`config.mk`:
```
export PLATFORM = asap7
export DESIGN_NAME = updown_count_arbiter
export DESIGN_NICKNAME = d
export VERILOG_FILES = /design/src/rtl/updown_count_arbiter.sv
export SDC_FILE = /design/constraint.sdc
export NUM_CORES = 1
export LEC_CHECK = 0
export BUFFER_PORTS_ARGS = -buffer_cell BUFx4_ASAP7_75t_R
export CAP_MARGIN = 20
export CORE_MARGIN = 1
export CORE_UTILIZATION = 50
export CORNER = WC
export CTS_BUF_LIST = BUFx4_ASAP7_75t_R BUFx8_ASAP7_75t_R BUFx16f_ASAP7_75t_R
export DETAILED_ROUTE_END_ITERATION = 6
export PLACE_DENSITY = 0.81
export SYNTH_ARGS = -nofsm -noshare
export SYNTH_HDL_FRONTEND = slang
export SYNTH_SLANG_ARGS = --single-unit
```
`constraint.sdc`:
```
# times in ps, capacitances in fF
create_clock -name clk -period 411 [get_ports clk]
set_input_delay 82.2 -clock clk [delete_from_list [all_inputs] [get_ports clk]]
set_output_delay 82.2 -clock clk [all_outputs]
set_load 1 [all_outputs]
```
`src/rtl/updown_count_arbiter.sv`:
```
// updown_count_arbiter: round-robin scheduler feeding bursts to a shared up/down count register
module updown_count_arbiter #(
    parameter int WIDTH  = 4,
    parameter int STEP_W = 4
) (
    input  logic              clk,
    input  logic              rst,
    input  logic              req_a,
    input  logic              dir_a,
    input  logic [STEP_W-1:0] steps_a,
    output logic              gnt_a,
    input  logic              req_b,
    input  logic              dir_b,
    input  logic [STEP_W-1:0] steps_b,
    output logic              gnt_b,
    output logic [WIDTH-1:0]  count,
    output logic              busy,
    output logic              owner,
    output logic              done,
    output logic              wrap
);
    typedef enum logic [1:0] {IDLE, GRANT, RUN, DONE} state_t;
    state_t state;
    logic dir_q;
    logic last_owner;
    logic [STEP_W-1:0] rem_q;
    logic pick_b;
    logic wrap_hit;
    logic [WIDTH-1:0] next_count;
    // on a tie the requester that was not served last wins
    always_comb begin
        pick_b     = req_b & (~req_a | ~last_owner);
        next_count = dir_q ? count + 1'b1 : count - 1'b1;
        wrap_hit   = dir_q ? &count : ~|count;
    end
    always_ff @(posedge clk or negedge rst) begin
        if (!rst) begin
            state      <= IDLE;
            count      <= '0;
            gnt_a      <= 1'b0;
            gnt_b      <= 1'b0;
            busy       <= 1'b0;
            done       <= 1'b0;
            wrap       <= 1'b0;
            owner      <= 1'b1;
            last_owner <= 1'b1;
            dir_q      <= 1'b0;
            rem_q      <= '0;
        end else begin
            gnt_a <= 1'b0;
            gnt_b <= 1'b0;
            done  <= 1'b0;
            wrap  <= 1'b0;
            case (state)
                IDLE: if (req_a | req_b) begin
                    state <= GRANT;
                    busy  <= 1'b1;
                    owner <= pick_b;
                    gnt_a <= ~pick_b;
                    gnt_b <= pick_b;
                    dir_q <= pick_b ? dir_b : dir_a;
                    rem_q <= pick_b ? steps_b : steps_a;
                end
                GRANT: begin
                    state <= (rem_q == '0) ? DONE : RUN;
                    busy  <= (rem_q != '0);
                    done  <= (rem_q == '0);
                end
                RUN: begin
                    count <= next_count;
                    wrap  <= wrap_hit;
                    rem_q <= rem_q - 1'b1;
                    state <= (rem_q == STEP_W'(1)) ? DONE : RUN;
                    busy  <= (rem_q != STEP_W'(1));
                    done  <= (rem_q == STEP_W'(1));
                end
                DONE: begin
                    last_owner <= owner;
                    state      <= IDLE;
                end
                default: state <= IDLE;
            endcase
        end
    end
endmodule

```
==> After elaboration in Yosys (flattened, before gate mapping) <==
Cells that the tools add are included.
{ "op_classes": {"mux": 18, "addsub": 3, "eq_ne": 6, "bitwise_logic": 6, "n_reduce_logical": 11} }
{ "ops": {"columns": ["cell", "count"], "rows": [
  ["4-bit 2-to-1 mux", 3],
  ["1-bit 2-to-1 mux", 10],
  ["2-bit one-hot mux with 4 select lines", 1],
  ["4-bit one-hot mux with 2 select lines", 1],
  ["4-bit by 1-bit subtractor with 4-bit output, second input constant", 2],
  ["2-bit AND reduction", 3],
  ["4-bit by 1-bit adder with 4-bit output, second input constant", 1],
  ["2-bit == test, second input constant", 2],
  ["4-bit by 1-bit == test with 1-bit output, second input constant", 1],
  ["4-bit zero test", 1],
  ["4-bit by 1-bit != test with 1-bit output, second input constant", 1],
  ["4-bit AND reduction", 1],
  ["4-bit nonzero test", 1],
  ["4-bit OR reduction", 1],
  ["1-bit NOT", 3],
  ["1-bit one-hot mux with 3 select lines", 1],
  ["3-bit nonzero test", 1],
  ["2-bit by 1-bit == test with 1-bit output, second input constant", 1],
  ["2-bit zero test", 1],
  ["2-bit 2-to-1 mux", 1],
  ["2-bit != test, second input constant", 1],
  ["1-bit OR", 2],
  ["1-bit one-hot mux with 2 select lines", 1],
  ["2-bit nonzero test", 1],
  ["other kinds (2)", 2]
]} }
{ "word_totals": {"elab_cells": 55, "out_inout_bits": 10, "reg_bits": 18} }

==> Longest topological paths before layout <==
Gate-level depths: netlist of the first run.
{ "logic_depth": {"word_depth": 6, "depth_mapped": 6, "depth_no_buf": 5} }

==> Worst setup path after synthesis of the first run <==
Ideal clock, no wire load.
{ "synth_timing": {"kind": "reg2reg", "from": "register count[0]", "to": "register count[2]", "arrival_time_ps": 300.4, "path_buffers": 0, "path_slack_ps": 76.2, "path_stages_with_launch": 6, "period_less_slack_ps": 334.8, "required_ps": 376.6, "cell_sequence": "DFFASRHQNx1 -> INVx1 -> FAx1 -> XNOR2x2 -> AND3x1 -> XNOR2x2"} }
{ "synth_between": {"elab_chain_len": 2, "word_cells_on_any_way": 3} }
{ "synth_rtl": {"columns": ["item", "line_no", "source"], "rows": [
  ["from (decl)", "16", "output logic [WIDTH-1:0] count,"],
  ["from (signal assigned)", "70", "count <= next_count;"],
  ["4-bit by 1-bit subtractor with 4-bit output / 4-bit by 1-bit adder with 4-bit output (equally long branches)", "33", "next_count = dir_q ? count + 1'b1 : count - 1'b1;"],
  ["4-bit 2-to-1 mux (*)", "33", null]
]} }
Every way passes the cells marked *; elsewhere a longest branch is shown, timed or not.
A chain may end at the register's enable or synchronous reset.

==> Worst setup path after layout of the first run <==
{ "layout_timing": {"from": "register count[0]", "to": "output count[0]"} }
No word-level cell between the ends.

==> results of run 1 <==
## layer usage
layer / part of all wire (%) / up-vias
M1: - / 397
M2: 35 / 548
M3: 50 / 71
M4: 8.4 / 16
M5: 5.2 / 0
M6: 0 / 0
M7: 0 / -
## cells by family after synthesis
logic type	synth area share [%]
other	0.294
xor gates and xnor gates	7.54
buffers and inverters	9.01
AOI/OAI and AO/OA	21.4
adders and majority gates	1.37
and+or+nand+nor	14.6
DFF	45.8
## cell type report
class	instances	area, sq um
sequential	18	6.82
inverter	18	0.846
multi-input combinational	61	6.68
tie	18	0.787
timing repair buffer	23	2.35
tap	38	1.11
clock buffer	4	0.481
fill	139	8.63
## report_power, final
group          internal [mW]  switching [mW]
Sequential            0.0662          0.0264
Clock                 0.0167          0.0124
Combinational         0.0740          0.0455
Total                  0.157          0.0843
## sequential cells by signal (all words and copies together), names as in the netlist
name / flops
done: 1
owner: 1
gnt_a: 1
state: 2
rem_q: 4
gnt_b: 1
count: 4
dir_q: 1
busy: 1
last_owner: 1
wrap: 1
## worst register-to-register path: cells and delay by family, from the launching register on
family,cells,stage delay (ps)
buffers and inverters,1,28
AOI/OAI and AO/OA,2,148
DFF,1,149
## cells in the final DEF (no fill, tap or decap)
master / count
BUFx4_ASAP7_75t_R: 26
DFFASRHQNx1_ASAP7_75t_R: 18
TIEHIx1_ASAP7_75t_R: 18
INVx1_ASAP7_75t_R: 15
AO21x1_ASAP7_75t_R: 9
OA21x2_ASAP7_75t_R: 8
OA211x2_ASAP7_75t_R: 7
AND3x1_ASAP7_75t_R: 6
XNOR2x2_ASAP7_75t_R: 6
NOR2x1_ASAP7_75t_R: 5
NAND2x1_ASAP7_75t_R: 4
AND2x2_ASAP7_75t_R: 3
OR4x1_ASAP7_75t_R: 2
OAI21x1_ASAP7_75t_R: 2
INVx2_ASAP7_75t_R: 2
INVx3_ASAP7_75t_R: 1
AND4x1_ASAP7_75t_R: 1
XOR2x2_ASAP7_75t_R: 1
AOI21x1_ASAP7_75t_R: 1
AND3x4_ASAP7_75t_R: 1
OR2x2_ASAP7_75t_R: 1
AOI22x1_ASAP7_75t_R: 1
AO32x1_ASAP7_75t_R: 1
AO221x1_ASAP7_75t_R: 1
FAx1_ASAP7_75t_R: 1
BUFx8_ASAP7_75t_R: 1
## cells in the mapped netlist
library cell,n
DFFASRHQNx1_ASAP7_75t_R,18
INVx1_ASAP7_75t_R,15
AO21x1_ASAP7_75t_R,9
OA21x2_ASAP7_75t_R,8
OA211x2_ASAP7_75t_R,7
AND3x1_ASAP7_75t_R,6
XNOR2x2_ASAP7_75t_R,6
NOR2x1_ASAP7_75t_R,5
NAND2x1_ASAP7_75t_R,4
AND2x2_ASAP7_75t_R,3
BUFx6f_ASAP7_75t_R,2
INVx2_ASAP7_75t_R,2
OAI21x1_ASAP7_75t_R,2
OR4x1_ASAP7_75t_R,2
AND3x4_ASAP7_75t_R,1
AND4x1_ASAP7_75t_R,1
AO221x1_ASAP7_75t_R,1
AO32x1_ASAP7_75t_R,1
AOI21x1_ASAP7_75t_R,1
AOI22x1_ASAP7_75t_R,1
BUFx3_ASAP7_75t_R,1
BUFx4f_ASAP7_75t_R,1
FAx1_ASAP7_75t_R,1
INVx3_ASAP7_75t_R,1
OR2x2_ASAP7_75t_R,1
TIEHIx1_ASAP7_75t_R,1
XOR2x2_ASAP7_75t_R,1
## path summary, 6_finish.rpt
path                                               end  slack (ps)
max in group asynchronous            owner$_DFFE_PN1P_         352
min in group clk                       gnt_b$_DFF_PN0_          77
worst max-delay path                          count[0]          55
worst max register to register    rem_q[3]$_DFFE_PN0P_          60
worst min-delay path              count[0]$_DFFE_PN0P_          14
worst min register to register  last_owner$_DFFE_PN1P_          86
==> Implementation_results.wiki, run 1 <==
{| class="wikitable"
! Metric !! Value
|-
| Overall via count from detail_route || about 1000
|-
| Power density over cell area || 12700 nW/um^2
|-
| Crit. path cell count || 2
|-
| GRT Residual Overflow || 0
|-
| Clock tree from TritonCTS || done
|-
| WL M3 || approximately 130 um
|-
| Clock sink count || 18
|-
| Leak Pwr || ~180 nW
|-
| CP Class || reg2out
|-
| Vias in the first global route || a little over 1000
|-
| Peak per-stage delay on the critical path || about 120 ps
|-
| Final Hold Fails || 0
|-
| Count of input and output buffers || 23
|-
| Number of cells in the design after placement || about 180
|-
| Post-placement setup slack || around 66 ps
|-
| Measured slew at the worst slew-check pin || between 100 and 150 ps
|-
| Sequential area share after synthesis || 45.8%
|-
| Number of synthesized register bits || 18
|-
| Hold slack final || approximately 14 ps
|-
| Vias per inst || 5.73
|-
| Floorplan die area || 55.6 sq um
|-
| Worst flop-to-flop path startpoint || state[0]$_DFFE_PN0P_
|-
| Ports || 24
|-
| Number of buffers between clock root and the deepest sink || 2
|-
| Filler-free cell count of the finished design || 180
|-
| End-of-flow core utilization || between 60% and 70%
|-
| Top cell type's share of synthesized area || roughly 46%
|-
| Netlist cell types || 27
|-
| Main area contributors after synthesis || DFFASRHQNx1_ASAP7_75t_R (46%), XNOR2x2_ASAP7_75t_R (6.5%), OA211x2_ASAP7_75t_R (5.5%)
|-
| Die Height || approximately 7.5 um
|-
| Total count of max-transition violations in the final report || 0
|-
| Worst VDD drop || ~5700 uV
|-
| Hold WC Path Type || in2async
|-
| Setup clock skew after layout || roughly 4.0 ps
|-
| Largest net degree at the start of global routing || 19
|-
| Standard-cell rows || 19
|-
| Routed length on M4 || 21 um
|-
| ANT nets after route || 0
|-
| Max_slew headroom || around 54%
|-
| Reg2reg path depth || 3
|-
| Worst path required time || 329 ps
|-
| Area of all placed cells without fillers || ~19 sq um
|-
| Placed Instance Area || ~19 sq um
|-
| M3 Track Usage GR || a little under an eighth
|-
| Post-Syn Instances || 102
|-
| Total Neg Setup Slack || 0 ps
|-
| Number of diodes || 0
|-
| GRT Max-Usage Layer || M2
|-
| Total GRT Usage || between 5 and 6%
|-
| Final Cycle Share || 86.5%
|-
| Share of final-layout standard cells stronger than drive strength 1 || approximately 40%
|-
| Critical path capture point type || primary output
|-
| Number of resized instances in the post-cts repair step || 0
|-
| 1st-pass router iterations || 3
|-
| DR DRC count || 0
|-
| Minimum clock period || roughly 360 ps
|-
| Cell Chain, Critical Path || INVx1 > BUFx4
|-
| Power consumption || between 0.2 and 0.25 mW
|-
| Die Span X || 7.46 um
|-
| Hold-fix buffers at CTS || 0
|-
| Outcome || finished clean
|-
| Routed wire length || between 200 and 300 um
|-
| Routability cong. || around 0.46
|-
| Final WS setup || between 50 and 60 ps
|-
| Nature of the critical path startpoint || flop
|-
| Detailed-routing wirelength on M2 || slightly below 90 um
|-
| Net total in the final layout || roughly 160
|-
| Synth Area per Inst || between 0.1 and 0.15 sq um
|-
| Worst Setup SP || count[0]$_DFFE_PN0P_
|-
| Core footprint || between 20 and 30 sq um
|-
| Data arrival at the endpoint of the critical path || between 200 and 300 ps
|-
| Biggest area consumer among synthesized cells || DFFASRHQNx1_ASAP7_75t_R
|-
| H-tree depth || 1
|-
| Unrepaired setup endpoints after global routing || false
|-
| Top delay family on crit path || flip-flops
|-
| Clock slew at reported path FFs || a little over 30 ps
|-
| Latest clock arrival within the worst-skew pair || 73 ps
|-
| Maximum fanout encountered on the critical timing path || 4
|-
| CTS Buf Count || 3
|-
| Count of buffers added by post-CTS timing repair for setup || 0
|-
| Mapped cell area || ~15 sq um
|-
| Placed wire-length estimate after detailed placement || about 200 um
|-
| Warnings from Yosys || 1
|-
| M2 Usage GRT || about an eighth
|-
| Setup violation total in the final timing report || 0
|-
| M4 Track Usage GR || around 1.2%
|-
| Fmax achieved || 2810 MHz
|-
| Signed area change from the synthesized netlist to the final layout || 28.1%
|-
| Starting density of the core || between 50% and 60%
|-
| Routed len/inst || around 1.4 um
|-
| Global-route wire length before repair || around 440 um
|-
| Slowest-stage cell, CP || DFFASRHQNx1_ASAP7_75t_R
|-
| Starting DRC count in detailed routing || 26
|-
| Buffer cell driving the clock tree root || BUFx4_ASAP7_75t_R
|-
| Number of maximum-capacitance violations || 0
|-
| Total buffers and inverters traversed by the critical path || 2
|}
Note: power is estimated with default switching activity, not from simulation.
==> run 2: changes to the inputs <==
--- a/config.mk
+++ b/config.mk
@@ -5,6 +5,7 @@
 export SDC_FILE = /design/constraint.sdc
 export NUM_CORES = 1
 export LEC_CHECK = 0
+export ABC_AREA = 1
 export BUFFER_PORTS_ARGS = -buffer_cell BUFx4_ASAP7_75t_R
 export CAP_MARGIN = 20
 export CORE_MARGIN = 1
@@ -12,7 +13,7 @@
 export CORNER = WC
 export CTS_BUF_LIST = BUFx4_ASAP7_75t_R BUFx8_ASAP7_75t_R BUFx16f_ASAP7_75t_R
 export DETAILED_ROUTE_END_ITERATION = 6
-export PLACE_DENSITY = 0.81
+export PLACE_DENSITY = 0.8
 export SYNTH_ARGS = -nofsm -noshare
 export SYNTH_HDL_FRONTEND = slang
 export SYNTH_SLANG_ARGS = --single-unit
==> run 2 against run 1 <==
Worst setup slack worse by 16 ps; register-to-register slack got worse by 21 ps; highest routed layer unchanged; critical endpoint is now count[2]$_DFFE_PN0P_; sequential share of layout area down 3.3 points.
==> Implementation_results.wiki, run 2 <==
{| class="wikitable"
! Metric !! Value
|-
| Outcome || finished clean
|-
| Largest net degree at the start of global routing || 19
|-
| Async set-reset flop share out of synthesis || 100%
|-
| Cell Chain, Critical Path || INVx1 > FAx1 > AND2x2 > OR3x1 > XOR2x2
|-
| Most frequent cells in the layout || BUFx4_ASAP7_75t_R (26), INVx1_ASAP7_75t_R (23), DFFASRHQNx1_ASAP7_75t_R (18), TIEHIx1_ASAP7_75t_R (18), NOR2x1_ASAP7_75t_R (14)
|-
| Leak Pwr || about 190 nW
|-
| Hold WC Path Type || in2async
|-
| Routed wire length || 261 um
|-
| Mapped cell area || approximately 16 sq um
|-
| Number of synthesized register bits || 18
|-
| Share of final-layout standard cells stronger than drive strength 1 || 26.9%
|-
| Slowest-stage cell, CP || DFFASRHQNx1_ASAP7_75t_R
|-
| Reg2reg path depth || 5
|-
| Clock slew at reported path FFs || approximately 32 ps
|-
| Final Hold Fails || 0
|-
| Most frequently used cell type in the post-synthesis netlist || INVx1_ASAP7_75t_R
|-
| Fillers || between 150 and 200
|-
| Warnings from Yosys || 1
|-
| Fmax achieved || about 2700 MHz
|-
| Hold-fix buffers at CTS || 0
|-
| Global-route wire length before repair || 462 um
|-
| Net total in the final layout || ~180
|-
| Placed wire-length estimate after detailed placement || around 220 um
|-
| Dominant combinational cell family by area after synthesis || simple AND/OR/NAND/NOR gates
|-
| Critical path capture point type || flop
|-
| Ports || 24
|-
| Standard-cell rows || 20
|-
| Latest clock arrival within the worst-skew pair || about 73 ps
|-
| DR DRC count || 0
|-
| Worst VDD drop || 7210 uV
|-
| Nature of the critical path startpoint || flop
|-
| Top routing layer in use || M5
|-
| Post-placement setup slack || between 40 and 50 ps
|-
| Most frequently used flop master after synthesis || DFFASRHQNx1_ASAP7_75t_R
|-
| Vias per inst || 5.39
|-
| Count of input and output buffers || 23
|-
| Setup violation total in the final timing report || 0
|-
| Area share of and/or/nand/nor cells after synthesis || between 20% and 30%
|-
| Total GRT Usage || under 10%
|-
| Total Neg Setup Slack || 0 ps
|-
| H-tree depth || 1
|-
| Max_slew headroom || between 60% and 70%
|-
| Floorplan die area || between 50 and 60 sq um
|-
| Starting DRC count in detailed routing || 7
|-
| Most common cell after layout, fill and taps aside || BUFx4_ASAP7_75t_R
|-
| Total count of max-transition violations in the final report || 0
|-
| 1st-pass router iterations || 2
|-
| Final WS setup || roughly 40 ps
|-
| Overall via count from detail_route || between 1000 and 1500
|-
| Biggest area consumer among synthesized cells || DFFASRHQNx1_ASAP7_75t_R
|-
| CTS Buf Count || 3
|-
| Xor-xnor portion of the synthesized cell area || ~2.9%
|-
| Count of buffers added by post-CTS timing repair for setup || 0
|-
| End-of-flow core utilization || 68.7%
|-
| Hold slack final || 14.2 ps
|-
| Sequential area share after synthesis || a little over two fifths
|-
| ANT nets after route || 0
|-
| Area of all placed cells without fillers || roughly 21 sq um
|-
| Clock tree from TritonCTS || done
|-
| Detailed-routing wirelength on M2 || between 80 and 90 um
|-
| Number of buffers between clock root and the deepest sink || 2
|-
| Routed length on M4 || approximately 24 um
|-
| Complex-gate fraction of the synthesized area || about a fifth
|-
| Measured slew at the worst slew-check pin || around 130 ps
|-
| WL M3 || about 140 um
|-
| Minimum clock period || between 300 and 400 ps
|-
| Final Cycle Share || between 90 and 100%
|-
| Maximum fanout encountered on the critical timing path || 4
|-
| Power density over cell area || 12500 nW/um^2
|-
| Number of maximum-capacitance violations || 0
|-
| Routed len/inst || 1.26 um
|-
| Data arrival at the endpoint of the critical path || roughly 420 ps
|-
| Setup clock skew after layout || 3.68 ps
|-
| Number of resized instances in the post-cts repair step || 0
|-
| Starting density of the core || around 53%
|-
| Post-Syn Instances || around 120
|-
| Synth Area per Inst || 0.133 sq um
|-
| Number of diodes || 0
|-
| Placed Instance Area || between 20 and 25 sq um
|-
| GRT Residual Overflow || 0
|-
| Die Height || roughly 7.7 um
|-
| Top cell type's share of synthesized area || between 40% and 50%
|-
| Signed area change from the synthesized netlist to the final layout || 28.5%
|-
| Unrepaired setup endpoints after global routing || false
|-
| Netlist cell types || 24
|-
| Routability cong. || between 0.4 and 0.5
|-
| Worst path required time || around 460 ps
|-
| Buffer cell driving the clock tree root || BUFx4_ASAP7_75t_R
|-
| Core footprint || slightly above 30 sq um
|-
| Main area contributors after synthesis || DFFASRHQNx1_ASAP7_75t_R (42%), NOR2x1_ASAP7_75t_R (7.5%), OAI21x1_ASAP7_75t_R (7.1%)
|-
| Die Span X || 7.72 um
|-
| Vias in the first global route || 1161
|-
| CP Class || reg2reg
|-
| Registers with the highest flip-flop counts || count (4), rem_q (4), state (2)
|-
| Clock sink count || 18
|-
| Peak per-stage delay on the critical path || 103 ps
|-
| Fraction of the mapped netlist area in adder cells || 1.25%
|-
| Most used standard cells in the synthesized netlist || INVx1_ASAP7_75t_R (23), DFFASRHQNx1_ASAP7_75t_R (18), NOR2x1_ASAP7_75t_R (14)
|}
run 2: changes by cell type after synthesis, sizes merged, moves of 7 or more:
cell,change
INV,+11
NAND2,+9
NOR2,+10
OA21,-8
OA211,-7
OAI21,+8
run 2: layout make-up:
type	instances	area (sq um)	share of cell area [%]
sequential	18	6.82	32.5
inverter	29	1.40	6.66
tap	40	1.17	5.55
clock buffer	4	0.481	2.29
timing repair buffer	24	2.42	11.5
multi-input combinational	74	7.95	37.8
tie	18	0.787	3.74
run 2: metrics by stage:
stage	std cells	total power, mW
finish	207	0.262
global route	207	0.274
CTS	207	0.263
detailed placement	203	0.234
global placement	203	0.231
floorplan	140	0.205
run 2: worst paths after layout:
check,start,end,slack [ps]
min,rst,gnt_b$_DFF_PN0_,14
max reg2reg,count[1]$_DFFE_PN0P_,count[2]$_DFFE_PN0P_,39
max in group asynchronous,rst,last_owner$_DFFE_PN1P_,353
min reg2reg,owner$_DFFE_PN1P_,owner$_DFFE_PN1P_,108
max,count[1]$_DFFE_PN0P_,count[2]$_DFFE_PN0P_,39
min in group clk,steps_b[0],rem_q[0]$_DFFE_PN0P_,49
run 2: per-layer routing:
layer	global-route usage [%]	vias to the layer above
M5	2.58	0
M7	0	-
M3	12.4	56
M1	-	448
M6	0	0
M2	12.1	596
M4	2.31	15
run 2: power breakdown:
part           internal, mW  switching [mW]
Combinational        0.0680          0.0812
Clock                0.0167          0.0127
Sequential           0.0653          0.0181
Total                 0.150           0.112
run 2: logic make-up (layout without fill, tap and decap cells):
family | count (synthesis) | in the layout
simple gates | 43 | 43
buf+inv | 30 | 57
compound gates | 27 | 27
flops | 18 | 18
xor+xnor | 3 | 3
fa+ha+maj | 1 | 1
other cells | 1 | 18
run 2: worst max-delay path, delay by kind of cell, from the launching register on:
family        cells  cell delay, ps
xor+xnor          1              49
simple gates      2              91
fa+ha+maj         1              53
flops             1             103
buf+inv           1              51
==> run 3: changes to the inputs <==
--- a/config.mk
+++ b/config.mk
@@ -13,7 +13,7 @@
 export CORNER = WC
 export CTS_BUF_LIST = BUFx4_ASAP7_75t_R BUFx8_ASAP7_75t_R BUFx16f_ASAP7_75t_R
 export DETAILED_ROUTE_END_ITERATION = 6
-export PLACE_DENSITY = 0.8
+export PLACE_DENSITY = 0.77
 export SYNTH_ARGS = -nofsm -noshare
 export SYNTH_HDL_FRONTEND = slang
 export SYNTH_SLANG_ARGS = --single-unit
==> run 3 against run 2 <==
Clock skew increased by 0.22 ps; total power increased by 0.83%; hold slack worse by 0.43 ps; critical path depth unchanged; largest cell class unchanged; highest routed layer unchanged; critical endpoint unchanged; clock power hardly changed; maximum frequency shrank 0.24%; combinational power grew 3%; cell count is 0.48% higher.
==> Implementation_results.wiki, run 3 (synthesis results as in run 2) <==
{| class="wikitable"
! Metric !! Value
|-
| Fmax achieved || ~2700 MHz
|-
| Worst reg2reg endpoint || count[2]$_DFFE_PN0P_
|-
| Most common cell after layout, fill and taps aside || BUFx4_ASAP7_75t_R
|-
| Routed length on M4 || roughly 21 um
|-
| Hold-fix buffers at CTS || 0
|-
| Area used by multi-input combinational logic || 7.95 sq um
|-
| Global-route wire length before repair || 461 um
|-
| Signed area change from the synthesized netlist to the final layout || 29.0%
|-
| Final Hold Fails || 0
|-
| Starting DRC count in detailed routing || 5
|-
| CP Class || reg2reg
|-
| Share of final-layout standard cells stronger than drive strength 1 || between 20% and 30%
|-
| Nature of the critical path startpoint || flop
|-
| DR DRC count || 0
|-
| Worst flop-to-flop path startpoint || count[1]$_DFFE_PN0P_
|-
| Buffer cell driving the clock tree root || BUFx4_ASAP7_75t_R
|-
| Total GRT Usage || under 10%
|-
| H-tree depth || 1
|-
| Worst path required time || around 460 ps
|-
| Final Cycle Share || around nine tenths
|-
| Routability cong. || about 0.5
|-
| ANT nets after route || 0
|-
| Worst VDD drop || 7850 uV
|-
| Hold WC Path Type || in2async
|-
| Setup violation total in the final timing report || 0
|-
| Worst Setup SP || count[1]$_DFFE_PN0P_
|-
| Die Span X || a little under 8 um
|-
| Count of input and output buffers || 23
|-
| Vias per inst || between 5 and 6
|-
| Critical path destination || count[2]$_DFFE_PN0P_
|-
| Total count of max-transition violations in the final report || 0
|-
| Detailed-routing wirelength on M2 || ~97 um
|-
| Number of resized instances in the post-cts repair step || 0
|-
| Measured slew at the worst slew-check pin || roughly 130 ps
|-
| Flop2flop setup slack || 38 ps
|-
| Max_slew headroom || 60.5%
|-
| Data arrival at the endpoint of the critical path || 422 ps
|-
| Routed len/inst || approximately 1.3 um
|-
| Routed wire length || 266 um
|-
| Critical path capture point type || flop
|-
| Clock sink count || 18
|-
| Footprint of the flip-flops and latches || 6.82 sq um
|-
| Number of buffers between clock root and the deepest sink || 2
|-
| Ports || 24
|-
| Starting density of the core || about 53%
|-
| Number of diodes || 0
|-
| WL M3 || ~140 um
|-
| Minimum clock period || roughly 370 ps
|-
| Most frequent cells in the layout || BUFx4_ASAP7_75t_R (26), INVx1_ASAP7_75t_R (23), DFFASRHQNx1_ASAP7_75t_R (18), TIEHIx1_ASAP7_75t_R (18), NOR2x1_ASAP7_75t_R (14)
|-
| Outcome || finished clean
|-
| Registers with the highest flip-flop counts || count (4), rem_q (4), state (2)
|-
| Latest clock arrival within the worst-skew pair || around 73 ps
|-
| Overall via count from detail_route || ~1100
|-
| GRT Residual Overflow || 0
|-
| Placed wire-length estimate after detailed placement || around 230 um
|-
| Vias in the first global route || between 1000 and 1500
|-
| Core footprint || about 30 sq um
|-
| Setup clock skew after layout || 3.89 ps
|-
| Largest net degree at the start of global routing || 19
|-
| Reg2reg path depth || 5
|-
| Number of maximum-capacitance violations || 0
|-
| Die Height || ~7.7 um
|-
| Standard-cell rows || 20
|-
| Leak Pwr || ~190 nW
|-
| Maximum fanout encountered on the critical timing path || 4
|-
| Power density over cell area || ~13000 nW/um^2
|-
| Placed Instance Area || roughly 21 sq um
|-
| Total Neg Setup Slack || 0 ps
|-
| Unrepaired setup endpoints after global routing || false
|-
| CTS Buf Count || 3
|-
| Fillers || about 160
|-
| Area of all placed cells without fillers || ~21 sq um
|-
| Count of buffers added by post-CTS timing repair for setup || 0
|-
| Clock slew at reported path FFs || 32 ps
|-
| 1st-pass router iterations || 2
|-
| Clock tree from TritonCTS || done
|-
| Floorplan die area || about 60 sq um
|-
| Net total in the final layout || about 180
|}
## run 3: cell count changes in the layout (fill, tap and decap cells not counted)
cell	before	now
BUFx2_ASAP7_75t_R	1	2
## run 3: worst min-delay path by stage
stage	from	end	cells past startpoint
after detailed placement	rst	count[2]$_DFFE_PN0P_	1
after CTS	rst	count[2]$_DFFE_PN0P_	1
after floorplan	rst	last_owner$_DFFE_PN1P_	0
after global routing	rst	count[2]$_DFFE_PN0P_	1
after global placement	rst	count[2]$_DFFE_PN0P_	1
final	rst	count[2]$_DFFE_PN0P_	1
## run 3: metrics by stage
stage | hold WS [ps] | setup slack [ps] | power [mW] | cells | utilization [%]
after floorplan | 39.4 | 51.4 | 0.205 | 140 | -
after global placement | 98.9 | 54.6 | 0.232 | 204 | 67.3
after detailed placement | 98.7 | 40.9 | 0.236 | 204 | 67.3
after CTS | 14.7 | 40.8 | 0.265 | 208 | 68.9
after global routing | 13.5 | 30.1 | 0.275 | 208 | 68.9
final | 13.8 | 38.4 | 0.264 | 208 | 68.9
## run 3: routing by layer
metal	track usage (%)	vias up	part of all wire, %
M7	0	-	0
M6	0	0	0
M5	2.58	0	4.5
M4	1.96	14	7.9
M3	12.3	51	51
M2	12.7	614	36
M1	-	450	-
## run 3: area by class of cell
cell class,instances,share of cell area [%]
clock buffer,4,2.28
timing repair buffer,25,11.8
tap,40,5.53
tie,18,3.73
sequential,18,32.3
inverter,29,6.63
multi-input combinational,74,37.7
## run 3: worst max-delay path: stages (launching register included)
cell and delay [ps]:
DFFASRHQNx1_ASAP7_75t_R 105, INVx1_ASAP7_75t_R 52, FAx1_ASAP7_75t_R 54, AND2x2_ASAP7_75t_R 45
OR3x1_ASAP7_75t_R 43, XOR2x2_ASAP7_75t_R 49
## run 3: report_power, final
| part | switching [mW] | internal, mW | total (mW) |
|---|---|---|---|
| clock network | 0.0125 | 0.0167 | 0.0292 |
| registers | 0.0161 | 0.0653 | 0.0814 |
| logic | 0.0846 | 0.0688 | 0.154 |
| total | 0.113 | 0.151 | 0.264 |
